<file path="src/rtl/encoder_pkg.sv">
// Shared widths, reset values and helpers for the 8-to-3 priority encoder.
// The index mask helper lets the core build each y bit as an OR of winners.
package encoder_pkg;

  localparam int IN_W  = 8;
  localparam int OUT_W = 3;

  localparam logic [OUT_W-1:0] Y_RST     = '0;
  localparam logic             VALID_RST = 1'b0;
  localparam logic             MULTI_RST = 1'b0;

  typedef struct packed {
    logic [OUT_W-1:0] y;
    logic             valid;
    logic             multi;
  } enc_out_t;

  localparam enc_out_t ENC_RST = '{y: Y_RST, valid: VALID_RST, multi: MULTI_RST};

  // Bit i of the mask is set when bit b of the index i is set.
  function automatic logic [IN_W-1:0] idx_mask(input int b);
    logic [IN_W-1:0] m;
    m = '0;
    for (int i = 0; i < IN_W; i++) begin
      m[i] = i[b];
    end
    return m;
  endfunction

endpackage

</file>
<file path="src/rtl/encoder_8to3_core.sv">
// Combinational priority encode of d: one-hot winner select, index OR-tree,
// and a direction-independent multi-hot flag.
module encoder_8to3_core
  import encoder_pkg::*;
#(
  parameter bit MSB_PRIORITY = 1'b1
) (
  input  logic [IN_W-1:0]  d,
  input  logic             enable,
  output logic [OUT_W-1:0] y,
  output logic             valid,
  output logic             multi
);

  logic [IN_W-1:0]  win;
  logic [OUT_W-1:0] y_raw;

  // The last matching bit scanned wins, so scan order sets the priority.
  always_comb begin
    win = '0;
    if (MSB_PRIORITY) begin
      for (int i = 0; i < IN_W; i++) begin
        if (d[i]) win = IN_W'(1) << i;
      end
    end else begin
      for (int i = IN_W - 1; i >= 0; i--) begin
        if (d[i]) win = IN_W'(1) << i;
      end
    end
  end

  genvar gi;
  generate
    for (gi = 0; gi < OUT_W; gi++) begin : g_y
      assign y_raw[gi] = |(win & idx_mask(gi));
    end
  endgenerate

  always_comb begin
    y     = Y_RST;
    valid = VALID_RST;
    multi = MULTI_RST;
    if (enable) begin
      y     = y_raw;
      valid = |d;
      multi = |(d & (d - IN_W'(1)));
    end
  end

endmodule

</file>
<file path="src/rtl/encoder_8to3.sv">
// 8-to-3 priority encoder top: core encode plus an optional output register
// cleared asynchronously by rst_n.
module encoder_8to3
  import encoder_pkg::*;
#(
  parameter bit MSB_PRIORITY = 1'b1,
  parameter bit REG_OUT      = 1'b1
) (
  input  logic             clk,
  input  logic             rst_n,
  input  logic [IN_W-1:0]  d,
  input  logic             enable,
  output logic [OUT_W-1:0] y,
  output logic             valid,
  output logic             multi
);

  enc_out_t out_next;
  enc_out_t out_cur;

  encoder_8to3_core #(
    .MSB_PRIORITY(MSB_PRIORITY)
  ) u_core (
    .d      (d),
    .enable (enable),
    .y      (out_next.y),
    .valid  (out_next.valid),
    .multi  (out_next.multi)
  );

  generate
    if (REG_OUT) begin : g_reg
      enc_out_t out_reg;

      always_ff @(posedge clk or negedge rst_n) begin
        if (!rst_n) begin
          out_reg <= ENC_RST;
        end else begin
          out_reg <= out_next;
        end
      end

      assign out_cur = out_reg;
    end else begin : g_comb
      // Reset still forces the idle value even without a register.
      assign out_cur = rst_n ? out_next : ENC_RST;
    end
  endgenerate

  assign y     = out_cur.y;
  assign valid = out_cur.valid;
  assign multi = out_cur.multi;

endmodule

</file>
<file path="config.mk">
export PLATFORM = ihp-sg13g2
export DESIGN_NAME = encoder_8to3
export DESIGN_NICKNAME = d
export VERILOG_FILES = /design/src/rtl/encoder_pkg.sv /design/src/rtl/encoder_8to3_core.sv /design/src/rtl/encoder_8to3.sv
export SDC_FILE = /design/constraint.sdc
export NUM_CORES = 1
export LEC_CHECK = 0
export BUFFER_PORTS_ARGS = -buffer_cell sg13g2_buf_4
export CAP_MARGIN = 20
export CORE_AREA = 24 24 87 90
export DETAILED_ROUTE_END_ITERATION = 12
export DIE_AREA = 0 0 111 114
export MAX_ROUTING_LAYER = Metal4
export PLACE_DENSITY = 0.38
export SYNTH_ARGS = -nofsm -noshare
export SYNTH_HDL_FRONTEND = slang
export SYNTH_SLANG_ARGS = --single-unit
</file>
<file path="constraint.sdc">
create_clock -name clk -period 2.2 [get_ports clk]
set_clock_uncertainty 0.2 [all_clocks]
set_input_delay 0.11 -clock clk [delete_from_list [all_inputs] [get_ports clk]]
set_output_delay 0.11 -clock clk [all_outputs]
set_load 0.03 [all_outputs]
</file>
=== Yosys cells after proc, flatten, opt, wreduce, memory -nomap -nowiden ===
Index checks and enable logic that the tools add are counted.

* Add/sub/neg operators: 1
* $mul: 0
* Divide/modulo/power cells: 0
* Magnitude comparators: 0
* Equal/unequal tests: 0
* Shift-type cells: 0
* Muxes and demuxes: 11
* Bitwise logic cells: 1
* Reductions and logical operators: 5

{| class="wikitable"
|+ Operators by type and width
! operator !! number
|-
| 2-to-1 mux 8 bit || 7
|-
| OR reduction 8 bit || 2
|-
| OR reduction 4 bit || 3
|-
| bitwise AND 8 bit || 1
|-
| subtractor 8 x 1 -> 8 bit, second input constant || 1
|-
| 2-to-1 mux 1 bit || 3
|-
| 2-to-1 mux 3 bit || 1
|}

* Register bits: 5
* Bits in latches: 0
* Bits in writable memories: 0
* ROM bits: 0
* Input port bits: 11
* Output and inout bits: 5
* Memories kept: 0

=== Longest topological paths before layout ===
Gate-level depths: netlist of run 1.

* Depth in word-level cells: 10
* Gate-level depth with buffers: 4

=== By module ===
From an unflattened synthesis of run 1, not the netlist that was laid out.

* Cells, all modules: 31
* Area, all modules: 482.6 µm²

{| class="wikitable"
|+ Modules (own cells, without submodules)
! module !! times used !! cells each !! area an instance (µm²)
|-
| encoder_8to3 || 1 || 5 || 244.9
|-
| encoder_8to3_core || 1 || 26 || 237.7
|}

=== Worst setup path before layout of run 1 ===
No wires, ideal clock.

* Path type: input-to-reg
* From: input port d[1]
* To: register g_reg.out_reg (netlist bit multi)
* Data arrival time: 0.559 ns
* Setup slack: 1.320 ns
* Stages on the path: 4
* Buffers on the path: 0
* Cell sequence: nor4_2 nand3_1 a221oi_1 nor2_1

{| class="wikitable"
|+ RTL lines
! what !! line !! text
|-
| from (decl) || encoder_8to3.sv:11 || <nowiki>input logic [IN_W-1:0] d,</nowiki>
|-
| to (signal assigned) || encoder_8to3.sv:39 || <nowiki>out_reg <= out_next;</nowiki>
|-
| to (decl) || encoder_8to3.sv:33 || <nowiki>enc_out_t out_reg;</nowiki>
|}

==> run summary, run 1 <==
RUN STATUS
--------------------------------------------------------------------------------
Result of the run                                                   complete, no violations

ROUTE
--------------------------------------------------------------------------------
Number of iterations in the first detailed-routing pass                        2
ANT nets after route                                                           0
Detailed-route wire length per cell                                      22.0 µm
Number of remaining DRC errors                                                 0
Vias                                                                         280
Via-per-instance ratio                                                      4.91
Wire length reported by the detailed router                              1.25 mm
Iter 0 DRT Violations                                                         17

FLOORPLANNING
--------------------------------------------------------------------------------
Well tap count                                                                 0
Initial Utilization                                                        0.129
Core area                                                               3800 µm²
Floorplan row count                                                           16
Top-level I/O count                                                           16
Height of the die                                                         114 µm
Die ar.                                                               12,700 µm²
X dimension of the die                                                    111 µm

LOGIC SYNTHESIS
--------------------------------------------------------------------------------
Xor and xnor area share after synthesis                                        0
Count of warnings emitted by yosys                                             1
Fraction of synthesized area in multiplexers                                   0
Sequential share of the synthesized area                                   0.498
Post-synthesis instance area                                             492 µm²
Synth Instances                                                               33
Count of different cell masters after synthesis                               12
Mean cell area of the mapped netlist                                    14.9 µm²
Main combinational cell family by area after synthesis              simple AND/OR/NAND/NOR gates
Post-synth net total                                                          44
Synthesized-area fraction occupied by ao, oa, aoi and oai cells            0.207
Simple logic cell fraction of the synthesized area                         0.240
Register bit total from synthesis                                              5

GLOBAL ROUTE
--------------------------------------------------------------------------------
Global router's overall resource usage                                    0.0217
Number of antenna violations at the first check in global routing              0
Wire length of the first global-routing pass                             2.00 mm
Maximum number of pins on one net before global-route repair                   7
Vias in the first global route                                               332
Global route overflow                                                          0

WORST SETUP PATH
--------------------------------------------------------------------------------
Slowest library cell on the worst path                              dlygate4sd3_1
Startpoint type of the worst setup path                                input pin
Data arrival, critical path                                              1.05 ns
Crit-path most repeated cell                                        dlygate4sd3_1
Worst path cell trace                                               dlygate4sd3_1 -> buf_4 -> inv_1 -> a21oi_1 -> dlygate4sd3_1
Family with the most delay on the worst path                        buffers and inverters
Required arrival time at the worst endpoint                              2.03 ns
CP endpoint kind                                                        register
Largest stage delay, worst path                                          0.37 ns
Startpoint-to-endpoint class of the critical path                   input pin to register
Maximum fanout encountered on the critical timing path                         5
Crit path buffers/inverters                                                    4

PLACEMENT
--------------------------------------------------------------------------------
Routability-driven placement congestion ratio                              0.613
Port-buffer cells                                                             15
Pre-CTS setup slack                                                      1.20 ns
Instance area after placement                                            709 µm²

STA
--------------------------------------------------------------------------------
Number of max-fanout violations in the final report                            0
Final-layout setup total negative slack                                     0 ns
Clock period minus final worst setup slack                               1.23 ns
Max-slew violation count                                                       0
Relative max-transition margin                                             0.935
Max Fclk                                                                 815 MHz
Unrepaired setup endpoints after global routing                            false
Number of endpoints with negative hold slack in the final report               0
Setup violators final                                                          0
Actual transition at the worst max-transition pin                       0.164 ns
Worst Slack Setup Final                                                 0.973 ns
Final critical-path share of the clock period                              0.558

PWR
--------------------------------------------------------------------------------
Switching Share                                                            0.188
Static leakage                                                          0.189 µW
Internal power                                                            177 µW
Share of power burned in combinational logic                               0.186
Worst-case vdd ir drop                                                  0.238 mV
Relative contribution of the clock network to total power                  0.230
Switching component of the power                                         41.0 µW
Share of total power in sequential cells                                   0.583
Power per standard cell area                                          265 nW/µm²

CTS
--------------------------------------------------------------------------------
Clock buffers created by TritonCTS                                             3
CTS sink count                                                                 5
Setup repair bufs after CTS                                                    0
Level count of the clock H-tree                                                1
CTS hold repair buffers                                                        5
CTS tree                                                                   built
Clk buf depth                                                                  2
Resized cells post-CTS                                                         0
Clock transition at the registers of the reported paths                  0.04 ns
Clock tree root driver cell                                                buf_2

FINISH
--------------------------------------------------------------------------------
Fraction of final layout cells with drive strength greater than 1          0.333
Storage cell area                                                        245 µm²
Area used by multi-input combinational logic                             220 µm²
Most common library cell in the layout ignoring fill and taps              buf_4
Number of filler instances in the final layout                               281
Final net count                                                               69
Final cell area excluding filler cells                                   824 µm²
Final core utilization                                                     0.217
Antenna diode instance count                                                   0
Layout Area Growth over Synthesis                                          67.5%
Leading cell types in the layout, fill and taps excluded            buf_4, nor2_1, inv_1, dlygate4sd3_1, dfrbpq_1

MIN PATH
--------------------------------------------------------------------------------
Kind of path behind the tightest hold check                         input pin to register

RUN
--------------------------------------------------------------------------------
MaxCap Viol Count                                                              0

[cells by family after synthesis]
| kind of cell | count (synthesis) |
|---|---|
| AOI/OAI and AO/OA | 10 |
| buffers and inverters | 5 |
| DFF | 5 |
| and+or+nand+nor | 13 |
[metrics by stage]
stage          hold slack, ns  instances  total power [µW]
2_1_floorplan         0.00701         33               141
3_3_place_gp            0.101         48               164
3_5_place_dp            0.102         48               164
4_1_cts               0.00943         57               220
5_1_grt                0.0242         57               229
6_report               0.0111         57               218
[power by group through the flow]
| stage | Sequential (µW) | Clock [µW] | Combinational, µW |
|---|---|---|---|
| after floorplan | 134 | 0 | 7.22 |
| after global placement | 128 | 0 | 35.7 |
| after detailed placement | 128 | 0 | 35.4 |
| after CTS | 127 | 51.6 | 41.5 |
| after global routing | 127 | 56.4 | 44.9 |
| final | 127 | 50.2 | 40.7 |
[routing by layer]
| layer | wire length (µm) | up-vias | GRT usage | part of all wire |
|---|---|---|---|---|
| Metal1 | - | 165 | - | - |
| Metal2 | 670 | 115 | 0.0382 | 0.54 |
| Metal4 | 0 | 0 | 0 | 0 |
| Metal5 | 0 | - | - | 0 |
| Metal3 | 582 | 0 | 0.0256 | 0.46 |
[final cells by class]
type                       count  area share
timing repair buffer          20       0.363
sequential                     5       0.297
multi-input combinational     23       0.267
clock buffer                   3      0.0330
inverter                       5      0.0330
clock inverter                 1     0.00661
[Yosys cell counts, drive strengths merged]
| cell type | number | area, µm² |
|---|---|---|
| and2 | 1 | 9.07 |
| a21oi | 4 | 36.3 |
| nand2 | 1 | 7.26 |
| inv | 5 | 27.2 |
| nand3 | 1 | 9.07 |
| nor3 | 2 | 18.1 |
| a221oi | 2 | 29.0 |
| nor4 | 1 | 21.8 |
| o21ai | 4 | 36.3 |
| dfrbpq | 5 | 245 |
| nand2b | 1 | 9.07 |
| nor2 | 6 | 43.5 |
[final timing paths]
check,from,endpoint,slack (ns),cells past startpoint
max in group asynchronous,rst_n,valid,1.44,2
setup / recovery,enable,y[1],0.97,5
min in group asynchronous,rst_n,y[0],0.34,2
hold / removal,d[5],multi,0.01,3
[flip-flops by register name, summed over array words and instances (netlist names)]
register,count
y,3
multi,1
valid,1
Note: power is estimated with default switching activity, not from simulation.
==> run 2, diff against run 1 <==
--- a/config.mk
+++ b/config.mk
@@ -5,13 +5,14 @@
 export SDC_FILE = /design/constraint.sdc
 export NUM_CORES = 1
 export LEC_CHECK = 0
+export ABC_AREA = 1
 export BUFFER_PORTS_ARGS = -buffer_cell sg13g2_buf_4
 export CAP_MARGIN = 20
 export CORE_AREA = 24 24 87 90
 export DETAILED_ROUTE_END_ITERATION = 12
 export DIE_AREA = 0 0 111 114
 export MAX_ROUTING_LAYER = Metal4
-export PLACE_DENSITY = 0.38
+export PLACE_DENSITY = 0.4
 export SYNTH_ARGS = -nofsm -noshare
 export SYNTH_HDL_FRONTEND = slang
 export SYNTH_SLANG_ARGS = --single-unit
==> constraint.sdc (replaced) <==
create_clock -name clk -period 1 [get_ports clk]
set_clock_uncertainty 0.2 [all_clocks]
set_input_delay 0.05 -clock clk [delete_from_list [all_inputs] [get_ports clk]]
set_output_delay 0.05 -clock clk [all_outputs]
set_load 0.03 [all_outputs]
==> run summary, run 2 <==
FINISH
---------------------------------------------------------------------------------
Leading cell types in the layout, fill and taps excluded             buf_4, nand2_1, dlygate4sd3_1, inv_1
Fraction of final layout cells with drive strength greater than 1           0.397   +0.0635
Most common library cell in the layout ignoring fill and taps               buf_4
Final cell area excluding filler cells                                    894 µm²   +8.6%
Storage cell area                                                         245 µm²   unchanged
Area used by multi-input combinational logic                              241 µm²   +9.9%
Final net count                                                                75   +8.7%
Flip-flop count of the largest register after layout                            3   unchanged
Layout Area Growth over Synthesis                                           74.2%
Number of filler instances in the final layout                                283   +0.71%
Antenna diode instance count                                                    0   unchanged

CTS
---------------------------------------------------------------------------------
Clock transition at the registers of the reported paths                   0.04 ns   about the same
Clk buf depth                                                                   2   unchanged
Clock tree root driver cell                                                 buf_2
Setup repair bufs after CTS                                                     0   unchanged
CTS sink count                                                                  5   unchanged
CTS tree                                                                    built
Level count of the clock H-tree                                                 1   unchanged
Clock buffers created by TritonCTS                                              3   unchanged

STA
---------------------------------------------------------------------------------
Setup violators final                                                           0   unchanged
Max Fclk                                                                 1030 MHz
Number of max-fanout violations in the final report                             0   unchanged
Max-slew violation count                                                        0   unchanged
Clock period minus final worst setup slack                               0.971 ns
Worst Slack Setup Final                                                 0.0292 ns   -0.944 ns
Final hold slack                                                        0.0109 ns   -0.000228 ns
Unrepaired setup endpoints after global routing                             false
Actual transition at the worst max-transition pin                       0.0997 ns   -0.0641 ns
Relative max-transition margin                                              0.960   +0.0256
Final-layout setup total negative slack                                      0 ns   unchanged
Final critical-path share of the clock period                               0.971
Number of endpoints with negative hold slack in the final report                0   unchanged

LOGIC SYNTHESIS
---------------------------------------------------------------------------------
Synthesized-area fraction occupied by ao, oa, aoi and oai cells             0.113   -0.0936
Count of warnings emitted by yosys                                              1   unchanged
Synth Instances                                                                36   +9.1%
Xor and xnor area share after synthesis                                         0   unchanged
Register bit total from synthesis                                               5   unchanged
Portion of synthesized cell area occupied by the leading cell type          0.477   -0.0211
Post-synthesis instance area                                              513 µm²   +4.4%
Simple logic cell fraction of the synthesized area                          0.357   +0.117
Main combinational cell family by area after synthesis               simple AND/OR/NAND/NOR gates
Count of different cell masters after synthesis                                11   -1
Mean cell area of the mapped netlist                                     14.3 µm²   -4.3%
Sequential share of the synthesized area                                    0.477   -0.0211
Fraction of synthesized area in multiplexers                                    0   unchanged
Post-synth net total                                                           47   +6.8%
Most area-consuming cells after synthesis                            dfrbpq_1, nand2_1, nor2_2
Post-synth top area cell                                                 dfrbpq_1
Most frequent cell after synthesis                                        nand2_1
Ranking of synthesized cells by instance count                       nand2_1, dfrbpq_1, inv_1, nor2_2, a21oi_1
Post-synth top flop                                                      dfrbpq_1

WORST SETUP PATH
---------------------------------------------------------------------------------
Startpoint type of the worst setup path                                 input pin
Largest stage delay, worst path                                           0.37 ns   about the same
Crit. Startpoint                                                             d[2]
Family with the most delay on the worst path                         buffers and inverters
Worst path cell trace                                                buf_4 -> nor2_2 -> dlygate4sd3_1 -> inv_1 -> nand2b_1 -> nand2_1 -> nor3_2 -> nor2b_1
Slowest library cell on the worst path                               dlygate4sd3_1
Maximum fanout encountered on the critical timing path                          3   -2
Crit path buffers/inverters                                                     3   -1
Data arrival, critical path                                               0.80 ns   -0.25 ns
Startpoint-to-endpoint class of the critical path                    input pin to register
Required arrival time at the worst endpoint                               0.83 ns   -1.20 ns
CP endpoint kind                                                         register

PWR
---------------------------------------------------------------------------------
Worst-case vdd ir drop                                                   0.787 mV   +230%
Static leakage                                                           0.185 µW   -2.2%
Switching component of the power                                          92.7 µW   +130%
Power per standard cell area                                           548 nW/µm²   +110%
Relative contribution of the clock network to total power                   0.225   -0.005
Switching Share                                                             0.189   +0.000978
Internal power                                                             398 µW   +120%
Share of power burned in combinational logic                                0.206   +0.020
Share of total power in sequential cells                                    0.569   -0.014

GLOBAL ROUTE
---------------------------------------------------------------------------------
Global router's overall resource usage                                     0.0214   -0.000345
Vias in the first global route                                                340   +2.4%
Global route overflow                                                           0   unchanged
Wire length of the first global-routing pass                              1.94 mm   -3.2%
Number of antenna violations at the first check in global routing               0   unchanged
Maximum number of pins on one net before global-route repair                    6   -1

PLACEMENT
---------------------------------------------------------------------------------
Routability-driven placement congestion ratio                               0.633   +3.4%
Instance area after placement                                             731 µm²   +3.1%
Detailed placer's ending HPWL                                             1.05 mm
Port-buffer cells                                                              15   unchanged
Pre-CTS setup slack                                                      0.201 ns   -1.00 ns

RUN
---------------------------------------------------------------------------------
MaxCap Viol Count                                                               0   unchanged

ROUTE
---------------------------------------------------------------------------------
Number of iterations in the first detailed-routing pass                         2   unchanged
Wire length reported by the detailed router                               1.26 mm   +0.80%
Vias                                                                          300   +7.1%
Number of remaining DRC errors                                                  0   unchanged
ANT nets after route                                                            0   unchanged
Detailed-route wire length per cell                                       20.0 µm   -8.8%
Via-per-instance ratio                                                       4.76   -3.1%
Iter 0 DRT Violations                                                          22   +5

FLOORPLANNING
---------------------------------------------------------------------------------
Top-level I/O count                                                            16   unchanged
Die ar.                                                                12,700 µm²   unchanged
Core area                                                                3800 µm²   unchanged
Well tap count                                                                  0   unchanged
Height of the die                                                          114 µm   unchanged
X dimension of the die                                                     111 µm   unchanged
Floorplan row count                                                            16   unchanged
Initial Utilization                                                         0.135   +0.00573

MIN PATH
---------------------------------------------------------------------------------
Hold wc startpoint                                                           d[1]
Kind of path behind the tightest hold check                          input pin to register

RUN STATUS
---------------------------------------------------------------------------------
Result of the run                                                    complete, no violations

[run 2: cell families after synthesis]
family,after synthesis
simple gates,20
flops,5
compound gates,6
buf+inv,5
[run 2: layout make-up]
cell class	instances	area share
inverter	5	0.0304
multi-input combinational	26	0.270
clock buffer	3	0.0304
timing repair buffer	23	0.389
sequential	5	0.274
clock inverter	1	0.00609
[run 2: power groups by stage]
stage                     clock [µW]  combinational (µW)  sequential, µW
final                            110                 101             279
after detailed placement           0                82.5             282
after global routing             124                 109             280
after floorplan                    0                22.2             293
after CTS                        114                 102             279
after global placement             0                83.3             282
[run 2: final timing paths]
| kind | to | slack [ns] | cells past startpoint |
|---|---|---|---|
| max in group asynchronous | valid | 0.30 | 2 |
| worst min-delay path | y[0] | 0.01 | 4 |
| min in group asynchronous | y[0] | 0.28 | 2 |
| worst max-delay path | multi | 0.03 | 8 |
[run 2: tightest hold or removal path: stages]
cell and delay [ns]:
buf_4 0.06, nor2b_1 0.07, o21ai_1 0.09, a21oi_1 0.05
[run 2: through the flow]
step           cells  power, µW  utilization
2_1_floorplan     36        315            -
3_3_place_gp      51        365        0.192
3_5_place_dp      51        364        0.192
4_1_cts           63        495        0.235
5_1_grt           63        513        0.235
6_report          63        491        0.235
[run 2: what timing repair did]
item	CTS	global route
hold buffers	8	0
resized for setup	0	0
hold endpoints to repair	10	0
[run 2: routing by layer]
layer	vias up	track usage	wire length, µm	share of wire
Metal1	168	-	-	-
Metal2	132	0.0339	584	0.46
Metal3	0	0.0278	677	0.54
Metal4	0	0	0	0
Metal5	-	-	0	0
==> run 3, diff against run 2 <==
--- a/config.mk
+++ b/config.mk
@@ -12,7 +12,7 @@
 export DETAILED_ROUTE_END_ITERATION = 12
 export DIE_AREA = 0 0 111 114
 export MAX_ROUTING_LAYER = Metal4
-export PLACE_DENSITY = 0.4
+export PLACE_DENSITY_LB_ADDON = 0.25
 export SYNTH_ARGS = -nofsm -noshare
 export SYNTH_HDL_FRONTEND = slang
 export SYNTH_SLANG_ARGS = --single-unit
==> run summary, run 3 (same netlist as run 2, synthesis figures left out) <==
RUN STATUS
--------------------------------------------------------------------------------
Result of the run                                                   complete, no violations

PLACEMENT
--------------------------------------------------------------------------------
Detailed placer's ending HPWL                                            1.02 mm   -3.0%
Pre-CTS setup slack                                                     0.211 ns   +0.00951 ns
Routability-driven placement congestion ratio                              0.639   +0.93%
Port-buffer cells                                                             15   unchanged
Count of placed standard cells including taps                                 51   unchanged

STA
--------------------------------------------------------------------------------
Max Fclk                                                                1110 MHz   +7.7%
Final hold slack                                                      0.00137 ns   -0.00955 ns
Clock period minus final worst setup slack                              0.901 ns   -0.0696 ns
Number of max-fanout violations in the final report                            0   unchanged
Actual transition at the worst max-transition pin                      0.0868 ns   -0.0129 ns
Unrepaired setup endpoints after global routing                            false
Number of endpoints with negative hold slack in the final report               0   unchanged
Setup violators final                                                          0   unchanged
Final-layout setup total negative slack                                     0 ns   unchanged
Max-slew violation count                                                       0   unchanged
Worst Slack Setup Final                                                0.0987 ns   +0.0696 ns
Relative max-transition margin                                             0.965   +0.00514
Final critical-path share of the clock period                              0.901   -0.0696

GLOBAL ROUTE
--------------------------------------------------------------------------------
Global route overflow                                                          0   unchanged
Wire length of the first global-routing pass                             2.11 mm   +8.9%
Maximum number of pins on one net before global-route repair                   6   unchanged
Number of antenna violations at the first check in global routing              0   unchanged
Global router's overall resource usage                                    0.0227   +0.00138
Vias in the first global route                                               360   +5.9%

FINISH
--------------------------------------------------------------------------------
Leading cell types in the layout, fill and taps excluded            buf_4, nand2_1, inv_1, dlygate4sd3_1
Layout Area Growth over Synthesis                                          68.6%
Final net count                                                               73   -2.7%
Cell Count, Final, Fillers Out                                                61   -3.2%
Most common library cell in the layout ignoring fill and taps              buf_4
Final core utilization                                                     0.228   -0.00763
Flip-flop count of the largest register after layout                           3   unchanged
Number of filler instances in the final layout                               284   +0.35%
Fraction of final layout cells with drive strength greater than 1          0.426   +0.0294
Antenna diode instance count                                                   0   unchanged

WORST SETUP PATH
--------------------------------------------------------------------------------
Largest stage delay, worst path                                          0.38 ns   about the same
CP endpoint kind                                                        register
Startpoint type of the worst setup path                                input pin
Worst path cell trace                                               buf_4 -> nor2_2 -> dlygate4sd3_1 -> nand2_1 -> a21oi_1
Slowest library cell on the worst path                              dlygate4sd3_1
Maximum fanout encountered on the critical timing path                         3   unchanged
Required arrival time at the worst endpoint                              0.81 ns   -0.02 ns
Startpoint-to-endpoint class of the critical path                   input pin to register
Data arrival, critical path                                              0.72 ns   -0.08 ns

ROUTE
--------------------------------------------------------------------------------
Wire length reported by the detailed router                              1.24 mm   -2.0%
Routed length on Metal4                                                     0 µm   unchanged
Via-per-instance ratio                                                      4.77   +0.18%
Detailed-route wire length per cell                                      20.3 µm   +1.2%
Metal3 WL post-DR                                                         661 µm   -2.4%
Length of routed wiring on Metal2                                         575 µm   -1.5%
Number of remaining DRC errors                                                 0   unchanged
Iter 0 DRT Violations                                                          9   -59%
Number of iterations in the first detailed-routing pass                        2   unchanged
Vias                                                                         291   -3.0%
ANT nets after route                                                           0   unchanged

CTS
--------------------------------------------------------------------------------
CTS sink count                                                                 5   unchanged
Clk buf depth                                                                  2   unchanged
Clock buffers created by TritonCTS                                             3   unchanged
CTS tree                                                                   built
Clock tree root driver cell                                                buf_2
Clock transition at the registers of the reported paths                  0.04 ns   about the same
Setup repair bufs after CTS                                                    0   unchanged
Level count of the clock H-tree                                                1   unchanged

PWR
--------------------------------------------------------------------------------
Worst-case vdd ir drop                                                  0.580 mV   -26%
Power per standard cell area                                          560 nW/µm²   +2.2%
Static leakage                                                          0.187 µW   +1.3%

RUN
--------------------------------------------------------------------------------
MaxCap Viol Count                                                              0   unchanged

FLOORPLANNING
--------------------------------------------------------------------------------
Initial Utilization                                                        0.135   unchanged
Core area                                                               3800 µm²   unchanged
Height of the die                                                         114 µm   unchanged
Well tap count                                                                 0   unchanged
Floorplan row count                                                           16   unchanged
Top-level I/O count                                                           16   unchanged
Die ar.                                                               12,700 µm²   unchanged
X dimension of the die                                                    111 µm   unchanged

MIN PATH
--------------------------------------------------------------------------------
Kind of path behind the tightest hold check                         input pin to register
Cell count of the worst hold path                                              4   unchanged

## run 3: cell count changes in the layout (fill, tap and decap cells not counted), sizes merged
cell / delta
dlygate4sd3: -2
## run 3: power breakdown
part           switching, µW  internal, µW
clock network           47.3          61.7
logic                   41.5          55.1
registers               2.16           277
## run 3: repair_timing
item	CTS	global route
setup endpoints to repair	0	1
endpoints found under the hold margin	10	0
hold buffers	7	0
gates resized for setup	0	1
## run 3: routing by layer
metal,share of wire,vias to the layer above,global-route usage
Metal5,0,-,-
Metal4,0,0,0
Metal3,0.53,0,0.0287
Metal2,0.46,125,0.0374
Metal1,-,166,-
## run 3: path summary, 6_finish.rpt
kind | startpoint | endpoint | slack (ns)
worst min-delay path | d[2] | y[0] | 0.001
max in group asynchronous | rst_n | valid | 0.31
worst max-delay path | d[5] | y[1] | 0.1
min in group asynchronous | rst_n | y[0] | 0.27
## run 3: cell type report
cell class	count	area [µm²]	area share
multi-input cells	26	245	0.283
clock inverters	1	5.44	0.00629
inverters	5	27.2	0.0314
clock buffers	3	27.2	0.0314
repair buffers	21	316	0.365
flip-flops and latches	5	245	0.283
## run 3: critical path: cells and delay by family
family          cells  cell delay, ns
compound gates      1            0.08
buf+inv             2            0.44
simple gates        2            0.15
## run 3: per-stage QoR
stage | total power [µW] | area, µm²
global route | 512 | 865
CTS | 490 | 878
floorplan | 315 | 513
finish | 485 | 865
global placement | 364 | 731
detailed placement | 364 | 731
